<file path="config.mk">
export PLATFORM = ihp-sg13g2
export DESIGN_NAME = ps2_scancode_decoder
export DESIGN_NICKNAME = d
export VERILOG_FILES = /design/src/rtl/ps2_scancode_decoder.sv
export SDC_FILE = /design/constraint.sdc
export NUM_CORES = 1
export LEC_CHECK = 0
export ABC_AREA = 1
export BUFFER_PORTS_ARGS = -buffer_cell sg13g2_buf_2
export CORE_ASPECT_RATIO = 1.75
export CORE_UTILIZATION = 64
export DETAILED_ROUTE_END_ITERATION = 8
export PLACE_DENSITY = 0.9
export SYNTH_ARGS = -nofsm -noshare
export SYNTH_HDL_FRONTEND = slang
export SYNTH_SLANG_ARGS = --single-unit
</file>
<file path="constraint.sdc">
create_clock -name clk -period 4.25 [get_ports clk]
set_clock_uncertainty 0.2 [all_clocks]
set_input_delay 0.425 -clock clk [delete_from_list [all_inputs] [get_ports clk]]
set_output_delay 0.425 -clock clk [all_outputs]
set_load 0.005 [all_outputs]
</file>
<file path="src/rtl/ps2_scancode_decoder.sv">
// PS/2 set-2 scan-code decoder: folds E0/F0 prefixes into make/break events,
// tracks the currently held key and queues events in a small FIFO.
module ps2_scancode_decoder #(
  parameter int DEPTH     = 8,
  parameter int TIMEOUT   = 1250000,
  parameter bit REPEAT_EN = 1'b1
) (
  input  logic                     clk,
  input  logic                     reset,
  input  logic                     scan_valid,
  input  logic [7:0]               scan_byte,
  output logic [31:0]              keyb_char,
  output logic                     evt_valid,
  output logic [9:0]               evt_data,
  input  logic                     evt_pop,
  output logic [$clog2(DEPTH):0]   evt_count,
  output logic                     overflow
);

  localparam int PW = $clog2(DEPTH);
  localparam int CW = PW + 1;
  localparam int TW = $clog2(TIMEOUT + 1);

  typedef enum logic [1:0] {S_IDLE, S_EXT, S_BRK, S_EXT_BRK} state_t;

  state_t          state_q, state_d;
  logic [TW-1:0]   tmo_q, tmo_d;
  logic [8:0]      held_q, held_d;
  logic [PW-1:0]   wr_ptr_q, wr_ptr_d, rd_ptr_q, rd_ptr_d;
  logic [CW-1:0]   count_q, count_d;
  logic            valid_q, valid_d;
  logic [9:0]      head_q, head_d;
  logic            ovf_q, ovf_d;
  logic [9:0]      mem_q [DEPTH];

  logic            evt_make, evt_break, evt_ext;
  logic [8:0]      evt_key;
  logic            push_req, do_push, do_pop;
  logic [9:0]      push_data;
  logic            filtered;

  assign filtered = (scan_byte == 8'h00) || (scan_byte == 8'hAA) || (scan_byte == 8'hEE) ||
                    (scan_byte == 8'hFA) || (scan_byte == 8'hFE) || (scan_byte == 8'hFF);

  // Prefix FSM and abandon timer.
  always_comb begin
    // NOTE: every output of a combinational block gets a default first, otherwise
    // paths that skip an assignment infer a latch.
    state_d   = state_q;
    tmo_d     = tmo_q;
    evt_make  = 1'b0;
    evt_break = 1'b0;
    evt_ext   = 1'b0;
    if (scan_valid) begin
      tmo_d = '0;
      unique case (state_q)
        S_IDLE: begin
          if (scan_byte == 8'hE0)      state_d = S_EXT;
          else if (scan_byte == 8'hF0) state_d = S_BRK;
          else if (!filtered)          evt_make = 1'b1;
        end
        S_EXT: begin
          if (scan_byte == 8'hE0)      state_d = S_EXT;
          else if (scan_byte == 8'hF0) state_d = S_EXT_BRK;
          else begin
            evt_make = 1'b1;
            evt_ext  = 1'b1;
            state_d  = S_IDLE;
          end
        end
        S_BRK: begin
          if (scan_byte == 8'hF0)      state_d = S_BRK;
          else if (scan_byte == 8'hE0) state_d = S_EXT_BRK;
          else begin
            evt_break = 1'b1;
            state_d   = S_IDLE;
          end
        end
        S_EXT_BRK: begin
          if (scan_byte != 8'hE0 && scan_byte != 8'hF0) begin
            evt_break = 1'b1;
            evt_ext   = 1'b1;
            state_d   = S_IDLE;
          end
        end
      endcase
    end else if (state_q == S_IDLE) begin
      tmo_d = '0;
    end else if (tmo_q == TW'(TIMEOUT - 1)) begin
      state_d = S_IDLE;
      tmo_d   = '0;
    end else begin
      tmo_d = tmo_q + 1'b1;
    end
  end

  // Held-key tracking and FIFO push request.
  always_comb begin
    evt_key   = {evt_ext, scan_byte};
    held_d    = held_q;
    push_req  = 1'b0;
    push_data = {evt_break, evt_key};
    if (evt_make) begin
      held_d   = evt_key;
      push_req = REPEAT_EN || (evt_key != held_q);
    end
    if (evt_break) begin
      push_req = 1'b1;
      if (evt_key == held_q) held_d = '0;
    end
  end

  // FIFO bookkeeping; a full FIFO still accepts a push when the head leaves in the same cycle.
  always_comb begin
    logic [PW-1:0] next_rd;
    do_pop   = evt_pop && (count_q != '0);
    do_push  = push_req && ((count_q != CW'(DEPTH)) || do_pop);
    ovf_d    = ovf_q || (push_req && !do_push);
    wr_ptr_d = do_push ? wr_ptr_q + 1'b1 : wr_ptr_q;
    next_rd  = do_pop ? rd_ptr_q + 1'b1 : rd_ptr_q;
    rd_ptr_d = next_rd;
    count_d  = count_q + CW'(do_push) - CW'(do_pop);
    valid_d  = (count_d != '0);
    if (count_d == '0)                        head_d = '0;
    else if (do_push && next_rd == wr_ptr_q) head_d = push_data;
    else                                      head_d = mem_q[next_rd];
  end

  always_ff @(posedge clk) begin
    // NOTE: sequential state uses non-blocking assignments so every flop samples
    // pre-edge values regardless of statement order.
    if (reset) begin
      state_q  <= S_IDLE;
      tmo_q    <= '0;
      held_q   <= '0;
      wr_ptr_q <= '0;
      rd_ptr_q <= '0;
      count_q  <= '0;
      valid_q  <= 1'b0;
      head_q   <= '0;
      ovf_q    <= 1'b0;
    end else begin
      state_q  <= state_d;
      tmo_q    <= tmo_d;
      held_q   <= held_d;
      wr_ptr_q <= wr_ptr_d;
      rd_ptr_q <= rd_ptr_d;
      count_q  <= count_d;
      valid_q  <= valid_d;
      head_q   <= head_d;
      ovf_q    <= ovf_d;
    end
  end

  // NOTE: the storage array is not reset; entries are only read once the
  // count marks them as written, so a reset would cost area for nothing.
  always_ff @(posedge clk) begin
    if (!reset && do_push) mem_q[wr_ptr_q] <= push_data;
  end

  assign keyb_char = {23'b0, held_q};
  assign evt_valid = valid_q;
  assign evt_data  = head_q;
  assign evt_count = count_q;
  assign overflow  = ovf_q;

endmodule

</file>
[After elaboration in Yosys (flattened, before gate mapping)]
Memories as Yosys holds them, arrays and structs flattened. A register that Yosys moved wholly into a read port is not among the register bits.
Index checks and enable logic that the tools add are counted.
Operators by class
  $add $sub $neg: 5
  equal/unequal tests: 18
  mux-type cells: 33
  reductions and logical operators: 23
Operators by type and width (count)
  $eq 8x8->1 const B: 7
  $mux 9: 3
  $add 21x1->21 const B: 1
  $eq 21x21->1 const B: 1
  $mux 2: 10
  $ne 8x8->1 const B: 2
  $mux 1: 15
  $eq 9x9->1: 1
  $logic_not 8->1: 1
  $pmux 2 s4: 1
  $reduce_bool 4->1: 2
  $logic_or 1x1->1: 7
  $add 3x1->3 const B: 2
  $ne 3x3->1 const B: 2
  $pmux 1 s2: 3
  $logic_and 1x1->1: 5
  $add 4x1->4: 1
  $eq 2x2->1 const B: 2
  $logic_not 4->1: 1
  $ne 4x4->1 const B: 1
  $reduce_and 4->1: 1
  $reduce_or 4->1: 1
  $sub 4x1->4: 1
  $mux 3: 1
  other kinds (6): 7
Word-level totals
  register bits: 44
  memory bits (writable): 80
  bits of input ports: 12
  output and inout bits: 48
  logic and storage cells: 88
  memories kept: 1
Memory list
  mem_q: depth 8, width 10, read ports 1, clocked after Yosys merged registers in 1, wr ports 1, RTL line 34  | logic [9:0] mem_q [DEPTH];

[Depth between registers and ports, before layout]
Gate-level depths: netlist of the first run.
  depth after elaboration: 18
  depth in mapped cells: 18
  depth with buffers taken out: 17

[Worst setup path after synthesis of the first run]
OpenSTA, ideal clock, no wires.
  path type: input to register
  from: in scan_byte[2]
  to: reg head_q[0] (netlist: evt_data[0]), read port of mem_q
  setup time: 0.123 ns
  data arrival time: 1.797 ns
  required time: 3.927 ns
  slack: 2.130 ns
  stages: 17
  buffers on the path: 3
  path through: buf_4 inv_4 nand2_1 nor3_1 nor2b_2 inv_1 nand3_1 nand3_1 buf_2 xnor2_1 nand3_1 nand2_1 nor2_1 nor2_1 nor2b_1 buf_4 a21oi_1
Between the ends
  longest elaborated chain between the ends: 18
  elaborated cells between the ends (all ways): 35
  those cells by class: add/sub (2); eq/ne (9); mux (14); reduce/logical (10)
RTL lines
  start, declared: RTL line 11  | input logic [7:0] scan_byte,
  $eq 8x8->1 / $logic_not 8->1 (equally long branches): RTL line 42  | assign filtered = (scan_byte == 8'h00) || (scan_byte == 8'hAA) || (scan_byte == 8'hEE) ||
  $logic_or 1x1->1 (3 in series): RTL line 42
  $logic_or 1x1->1 (2 in series): RTL line 43  | (scan_byte == 8'hFA) || (scan_byte == 8'hFE) || (scan_byte == 8'hFF);
  $mux 1: RTL line 60  | else if (!filtered) evt_make = 1'b1;
  $mux 1: RTL line 59  | else if (scan_byte == 8'hF0) state_d = S_BRK;
  $mux 1: RTL line 58  | if (scan_byte == 8'hE0) state_d = S_EXT;
  $pmux 1 s2: RTL line 56  | unique case (state_q)
  $mux 1: RTL line 54  | if (scan_valid) begin
  $mux 1: RTL line 103  | if (evt_make) begin
  $mux 1 (*): RTL line 107  | if (evt_break) begin
  $logic_and 1x1->1 (*): RTL line 117  | do_push = push_req && ((count_q != CW'(DEPTH)) || do_pop);
  $add 4x1->4 (*): RTL line 122  | count_d = count_q + CW'(do_push) - CW'(do_pop);
  $sub 4x1->4 (*): RTL line 122
  $logic_not 4->1 (*): RTL line 124  | if (count_d == '0) head_d = '0;
  $reduce_or 2->1 (no source line) (*)
  end, declared: RTL line 32  | logic [9:0] head_q, head_d;
Mark *: on every way between the ends. The rest lies on a longest branch, timed or not.
A chain may end at the register's enable or synchronous reset.

[Final worst setup path of the first run]
  from: reg count_q[1] (netlist: evt_count[1])
  to: reg head_q[3] (netlist: evt_data[3]), read port of mem_q
Between the ends
  longest elaborated chain between the ends: 8
  elaborated cells between the ends (all ways): 10
  those cells by class: add/sub (2); eq/ne (1); mux (1); reduce/logical (6)
RTL lines
  start, declared: RTL line 30  | logic [CW-1:0] count_q, count_d;
  start signal, assigned: RTL line 148  | count_q <= count_d;
  $reduce_bool 4->1: RTL line 116  | do_pop = evt_pop && (count_q != '0);
  $logic_and 1x1->1: RTL line 116
  $logic_or 1x1->1: RTL line 117
  $logic_and 1x1->1: RTL line 117
  $add 4x1->4: RTL line 122
  $sub 4x1->4: RTL line 122
  $logic_not 4->1: RTL line 124
  $reduce_or 2->1 (no source line)
Parallel ways exist; a longest one is shown, timed or not.

==> results of run 1 <==
metal layers:
metal   global-route usage [%]  vias to the layer above
Metal1                       -                     3069
Metal2                    34.7                     2737
Metal3                    13.2                      445
Metal4                    1.67                       10
Metal5                       0                        -
synthesized netlist by cell type:
cell type | instances | share of area [%]
dfrbpq_1 | 134 | 54
nand2_1 | 131 | 7.8
o21ai_1 | 94 | 7.0
nor2_1 | 77 | 4.6
nand3_1 | 70 | 5.2
inv_1 | 63 | 2.8
buf_1 | 60 | 3.6
nand2b_1 | 60 | 4.4
a21oi_1 | 42 | 3.1
nor3_1 | 34 | 2.5
xor2_1 | 8 | 0.95
xnor2_1 | 7 | 0.83
buf_2 | 6 | 0.44
nor2b_1 | 5 | 0.37
nor4_1 | 5 | 0.44
nor2b_2 | 4 | 0.41
and2_1 | 3 | 0.22
nand2_2 | 3 | 0.27
a21o_1 | 2 | 0.21
buf_4 | 2 | 0.24
inv_2 | 2 | 0.12
nor3_2 | 2 | 0.27
a221oi_1 | 1 | 0.12
a22oi_1 | 1 | 0.089
inv_4 | 1 | 0.089
nand4_1 | 1 | 0.089
nor2_2 | 1 | 0.089
nor4_2 | 1 | 0.18
tiehi | 1 | 0.059
tielo | 1 | 0.059
critical path: stages, from the launching register on:
cell and delay [ps]:
dfrbpq_1 240, nor3_1 90, a21oi_1 180, nand3_1 180
nand2_1 210, buf_1 180, buf_1 180, buf_1 180
buf_1 200, a21oi_1 110, o21ai_1 60, nand3_1 100
nand2_1 60, nand2_1 70, o21ai_1 50, a21oi_1 50
how the worst min path moves through the flow:
stage,end,slack [ps]
global placement,tmo_q[0]$_SDFF_PP0_,70
CTS,overflow$_SDFF_PP0_,20
floorplan,tmo_q[0]$_SDFF_PP0_,60
detailed placement,mem_q[4][6]$_DFFE_PP_,80
global route,overflow$_SDFF_PP0_,30
finish,overflow$_SDFF_PP0_,40
registers in the layout, summed over array words and instances, names as in the netlist:
register	flops
held_q	9
rd_ptr_q	3
tmo_q	21
overflow	1
wr_ptr_q	3
evt_valid	1
mem_q	80
evt_count	4
state_q	2
evt_data	10
area by class of cell:
class	count	area [um^2]	area share (%)
inverters	66	368	2.43
repair buffers	93	740	4.89
clock buffers	49	1500	9.94
clock inverters	6	32.7	0.216
tie cells	157	1140	7.53
multi-input cells	552	4790	31.6
flip-flops and latches	134	6560	43.4
per-stage QoR:
step / setup slack [ps] / total power (uW) / std cells
floorplan: 2130 / 2560 / 977
global placement: 1680 / 2760 / 1002
detailed placement: 1550 / 2790 / 1002
CTS: 1810 / 4400 / 1057
global route: 1580 / 4560 / 1057
finish: 1770 / 4400 / 1057
report_power, final:
part | total (uW) | switching, uW | internal (uW)
sequential | 2100 | 83.2 | 2020
combinational | 717 | 453 | 264
clock | 1580 | 467 | 1120
kinds of logic after synthesis:
group | count (synthesis)
and+or+nand+nor | 397
AOI/OAI and AO/OA | 140
DFF | 134
buffers and inverters | 134
xor gates and xnor gates | 15
other | 2
==> summary.md, run 1 <==
| Metric | Value |
|---|---|
| Vias/cell | a little under 6 |
| Metal3 WL | between 8000 and 9000 um |
| Grt ovf | 0 |
| Routed Antenna Nets | 0 |
| Fin. max-slew vios | 0 |
| Overall fraction of global-route tracks in use | around an eighth |
| Critical path class | reg -> reg |
| # rows | 48 |
| Post_cts resized | 0 |
| Initial Util | 64.8% |
| Mux contribution to synthesized area | 0% |
| Startpoint types | flop |
| Max-fanout violation count | 1 |
| Number of well taps | 0 |
| Number of global-route vias before repair | between 5,000 and 6,000 |
| Most frequent cells in the layout | 134 x dfrbpq_1, 134 x tiehi, 131 x nand2_1, 94 x o21ai_1, 77 x nor2_1 |
| Sequential area share after synthesis | a little over half |
| Wire per inst | around 24 um |
| DRC violations left | 0 |
| HP Start | reset |
| Core box area | ~19,000 um^2 |
| YS warnings | 1 |
| Die height | between 200 and 250 um |
| Yosys reg bits | 134 |
| Worst hold slack | between 30 and 40 ps |
| Mapped Area | around 12,000 um^2 |
| Crit path from | evt_count[1]$_SDFF_PP0_ |
| Clk Latency, worst-skew pair | 370 ps |
| Die width | 140 um |
| Area growth syn-to-layout | 23.5% |
| Initial antenna violation count | 0 |
| CTS sink count | about 130 |
| Xor/xnor share of the synthesized area | under 10% |
| Main combinational cell family by area after synthesis | simple AND/OR/NAND/NOR gates |
| Clk root buf | buf_8 |
| WHS Path Cells | 2 |
| Postcts setup bufs | 0 |
| Crit Reg-Reg Endpoint | evt_data[3]$_SDFF_PP0_ |
| Unrepaired setup endpoints after global routing | no |
| Max Cap Viol | 0 |
| Mapped Cells | slightly above 800 |
| Lkg Pwr | between 0.3 and 0.4 uW |
| Num CTS Buffers | 49 |
| Final wirelength | between 20,000 and 30,000 um |
| Final HPWL DP | 17,600 um |
| H-tree levels | 5 |
| Status | finished with violations |
| Reg2reg path depth | 15 |
| Tcrit/Tclk final | between 50% and 60% |
| Worst Hold Class | in -> reg |
| Peak VDD IR | a little under 4 mV |
| Crit Reg-Reg Startpoint | evt_count[1]$_SDFF_PP0_ |
| Fin Setup TNS | 0 ps |
| Drt pass-1 iters | 7 |
| Ant. Diodes | 0 |
| CTS max path bufs | 3 |
| Cell variety after synth | 30 |
| Final Setup Violations | 0 |
| Compound-Gate Fraction of Synth Area | between 10% and 20% |
| Power density over cell area | 291 nW/um^2 |
| GP Congestion | a little over 0.5 |
| Full die area | between 30,000 and 40,000 um^2 |
| Clock slew at reported path FFs | approximately 30 ps |
| Syn Area/Cell | around 15 um^2 |
| Final instance area | 15,100 um^2 |
| Arrival time worst endpoint | between 2000 and 3000 ps |
| Crit end category | flop |
| PortBufs | 36 |
| Vias | 6,261 |
| Final Util | ~80% |
| DRT iter0 DRCs | approximately 560 |
| Pin count of the biggest net entering global routing | 17 |
| Simple-gate share of the synthesized area | between 20% and 30% |
| Critical path required time | about 4300 ps |
| Achievable frequency | 404 MHz |
| TritonCTS clock tree | done |
| Metal2 wire length | about 14,000 um |
| Max Used Layer | Metal5 |
| Layout cell share with drive strength beyond 1 | roughly a tenth |
| R2R Setup Slk | ~1800 ps |
| Number of fillers in the final layout | between 700 and 800 |
| Crit path to | evt_data[3]$_SDFF_PP0_ |
| Metal4 Wirelength | about 3400 um |
| Failing checks | max-fanout violations |
| Slew @ Worst Pin | ~570 ps |
| Global-route wire length before repair | between 30,000 and 40,000 um |
| Min Tclk post-route | ~2500 ps |
| I/O Pins | 60 |
| Placed inst area | 13,600 um^2 |
| Worst-path maximum fanout | 8 |
| Total Nets Final | approximately 1,100 |
| Cts hold-fix bufs | 0 |
| Worst slew margin | between 70 and 80% |
| Hold Fails Final Rpt | 0 |
No activity file was read; power rests on OpenSTA's default activity.
==> inputs of run 2 (changes only) <==
--- a/config.mk
+++ b/config.mk
@@ -8,9 +8,9 @@
 export ABC_AREA = 1
 export BUFFER_PORTS_ARGS = -buffer_cell sg13g2_buf_2
 export CORE_ASPECT_RATIO = 1.75
-export CORE_UTILIZATION = 64
+export CORE_UTILIZATION = 59
 export DETAILED_ROUTE_END_ITERATION = 8
-export PLACE_DENSITY = 0.9
+export PLACE_DENSITY = 0.84
 export SYNTH_ARGS = -nofsm -noshare
 export SYNTH_HDL_FRONTEND = slang
 export SYNTH_SLANG_ARGS = --single-unit
==> constraint.sdc (replaced) <==
create_clock -name clk -period 2.4 [get_ports clk]
set_clock_uncertainty 0.2 [all_clocks]
set_input_delay 0.24 -clock clk [delete_from_list [all_inputs] [get_ports clk]]
set_output_delay 0.24 -clock clk [all_outputs]
set_load 0.005 [all_outputs]
==> run 2 against run 1 <==
Net effect: the flow still finishes with violations (max-fanout violations); total power rose by 79%; first-iteration DRC count fell by 20%; global-route usage fell by 0.86 points; non-clock buffer count rose by 34; design area rose by 2.8%; largest cell class unchanged.
==> summary.md, run 2 (synthesis gave the netlist of run 1 again) <==
| Metric | Value |
|---|---|
| Startpoint types | primary input |
| Lkg Pwr | 0.418 uW (+23%) |
| Max-fanout violation count | 1 (unchanged) |
| Critical path required time | 2430 ps (-1850 ps) |
| Metal2 wire length | 14,800 um (+7.2%) |
| Grt ovf | 0 (unchanged) |
| GP Congestion | 0.515 (+0.23%) |
| DRC violations left | 0 (unchanged) |
| Worst hold slack | 50.9 ps (+12.9 ps) |
| Global-route wire length before repair | 39,500 um (-1.1%) |
| Clk root buf | buf_8 |
| Number of fillers in the final layout | 855 (+15%) |
| Cell family contributing the most delay on the critical path | simple AND/OR/NAND/NOR gates |
| HP Start | evt_pop |
| P_sw | 1780 uW (+78%) |
| Area growth syn-to-layout | 27.0% |
| CTS max path bufs | 3 (unchanged) |
| Worst slew margin | 88.0% (+11 points) |
| Number of global-route vias before repair | 5,904 (+1.5%) |
| Post-route setup slack | 40.1 ps (-1730 ps) |
| Combinational Power Share | 17.2% (+0.9 points) |
| PortBufs | 36 (unchanged) |
| End of the worst hold path | overflow$_SDFF_PP0_ |
| Reg2reg path depth | 14 (-1) |
| Final Util | 75.9% (-4.2 points) |
| Drt pass-1 iters | 5 (-2) |
| Worst-path maximum fanout | 6 (-2) |
| Overall fraction of global-route tracks in use | 10.8% (-0.86 points) |
| Die height | 226 um (+3.5%) |
| Clock slew at reported path FFs | 30 ps (about the same) |
| WHS Path Cells | 5 (+3) |
| Arrival time worst endpoint | 2390 ps (-120 ps) |
| Critical path class | in -> reg |
| Buf+Inv Stages, Crit Path | 6 (+2) |
| Fin. max-slew vios | 0 (unchanged) |
| Initial Util | 59.8% (-5.1 points) |
| Layout Cells excl Fill | 1,091 (+3.2%) |
| Crit Reg-Reg Startpoint | evt_count[1]$_SDFF_PP0_ |
| Worst slack, placed | 88.6 ps (-1460 ps) |
| TritonCTS clock tree | done |
| Metal3 WL | 8510 um (+2.6%) |
| Sw Ratio | 22.7% (-0.13 points) |
| Max reg flops | 80 (unchanged) |
| Peak VDD IR | 9.42 mV (+140%) |
| Final instance area | 15,600 um^2 (+2.8%) |
| Failing checks | max-fanout violations |
| Most frequent cells in the layout | 134 x dfrbpq_1, 134 x tiehi, 131 x nand2_1, 94 x o21ai_1, 77 x nor2_1 |
| Seq pwr share | 47.3% (-0.4 points) |
| Num CTS Buffers | 49 (unchanged) |
| Final Setup Violations | 0 (unchanged) |
| Routed Antenna Nets | 0 (unchanged) |
| Tcrit/Tclk final | 98.3% |
| DRT iter0 DRCs | 448 (-20%) |
| Layout cell share with drive strength beyond 1 | 10.8% (+1.4 points) |
| H-tree levels | 5 (unchanged) |
| Ant. Diodes | 0 (unchanged) |
| Status | finished with violations |
| CTS sink count | 134 (unchanged) |
| Slew @ Worst Pin | 300 ps (-269 ps) |
| Final wirelength | 25,600 um (about the same) |
| Crit end category | flop |
| Initial antenna violation count | 0 (unchanged) |
| Number of well taps | 0 (unchanged) |
| Metal4 Wirelength | 2250 um (-34%) |
| Power density over cell area | 505 nW/um^2 (+74%) |
| Hold Fails Final Rpt | 0 (unchanged) |
| Wire per inst | 23.5 um (-3.1%) |
| Most flops, register | mem_q |
| Clk pwr share | 35.5% (-0.5 points) |
| R2R Setup Slk | 230 ps (-1540 ps) |
| Vias/cell | 5.80 (-2.1%) |
| Core box area | 20,500 um^2 (+8.5%) |
| CP peak stage delay | 370 ps (+130 ps) |
| Achievable frequency | ~420 MHz |
| # rows | 50 (+4.2%) |
| Full die area | 32,500 um^2 (+6.7%) |
| Min Tclk post-route | 2360 ps |
| Placed inst area | 13,800 um^2 (+1.1%) |
| Final HPWL DP | 17,700 um (+0.14%) |
| Vias | 6,329 (+1.1%) |
| Clk Latency, worst-skew pair | 370 ps (about the same) |
| Pin count of the biggest net entering global routing | 17 (unchanged) |
| Worst Hold Class | in -> reg |
| Total Nets Final | 1,099 (+3.2%) |
| Placed Cells | 1,016 (+1.4%) |
| I/O Pins | 60 (unchanged) |
| Internal cell power | 6080 uW (+79%) |
| Max Cap Viol | 0 (unchanged) |
| Crit-path cells | dlygate4sd3_1 -> buf_2 -> inv_4 -> nand2_1 -> nor3_1 -> nor2b_2 -> inv_1 -> nand3_1 -> nand3_1 -> xnor2_1 -> nand3_1 -> buf_1 -> nand2_1 -> nand2_1 -> nor2b_1 -> nor2b_2 -> buf_2 -> a21oi_1 |
| Crit Reg-Reg Endpoint | evt_data[3]$_SDFF_PP0_ |
| Die width | 144 um (+3.1%) |
| CP max-delay cell | dlygate4sd3_1 |
[run 2: cell types whose count changed in the layout (fill, tap and decap cells not counted), moves of 2 or more]
| cell | delta |
|---|---|
| buf_2 | +10 |
| buf_1 | +9 |
| buf_8 | +2 |
| buf_4 | +3 |
| dlygate4sd3_1 | +10 |
[run 2: worst max path at each step]
stage,startpoint,to,slack [ps],cells past startpoint
3_3_place_gp,scan_byte[2],evt_data[7]$_SDFF_PP0_,140,17
3_5_place_dp,scan_byte[2],evt_data[1]$_SDFF_PP0_,90,17
6_report,scan_byte[2],evt_data[4]$_SDFF_PP0_,40,18
2_1_floorplan,scan_byte[2],evt_data[0]$_SDFF_PP0_,460,17
5_1_grt,scan_byte[3],evt_data[1]$_SDFF_PP0_,-60,18
4_1_cts,scan_byte[2],evt_data[2]$_SDFF_PP0_,6,17
[run 2: area by class of cell]
class	instances	area, um^2	share of cell area (%)
tie cells	157	1140	7.32
clock inverters	6	32.7	0.210
multi-input cells	552	4800	30.9
repair buffers	127	1150	7.39
clock buffers	49	1500	9.66
flip-flops and latches	134	6560	42.2
inverters	66	370	2.38
[run 2: through the flow]
stage	setup TNS [ps]	total power [uW]
4_1_cts	0	7770
6_report	0	7870
3_5_place_dp	0	4950
2_1_floorplan	0	4540
3_3_place_gp	0	4910
5_1_grt	-520	8170
[run 2: timing repair]
| item | CTS | global route |
|---|---|---|
| hold endpoints to repair | 20 | 0 |
| setup buffers | 0 | 10 |
| hold buffers | 10 | 0 |
| endpoints found under the setup margin | 0 | 15 |
| gates resized for setup | 0 | 9 |
[run 2: worst register-to-register path, delay by kind of cell, from the launching register on]
family,cells,stage delay (ps)
flip-flops,1,260
AND/OR/NAND/NOR,6,560
buffers and inverters,3,560
AO/OA/AOI/OAI,5,440
[run 2: power groups by stage]
stage	Clock [uW]	Combinational, uW	Sequential (uW)
finish	2790	1350	3720
global route	2910	1520	3740
CTS	2800	1260	3710
detailed placement	0	1220	3730
global placement	0	1190	3720
floorplan	0	852	3690
[run 2: per-layer routing]
metal	vias to the layer above	part of all wire (%)	track usage, %
Metal5	-	0.070	0
Metal1	3122	-	-
Metal2	2856	58	31.2
Metal4	3	8.8	0.902
Metal3	348	33	12.9
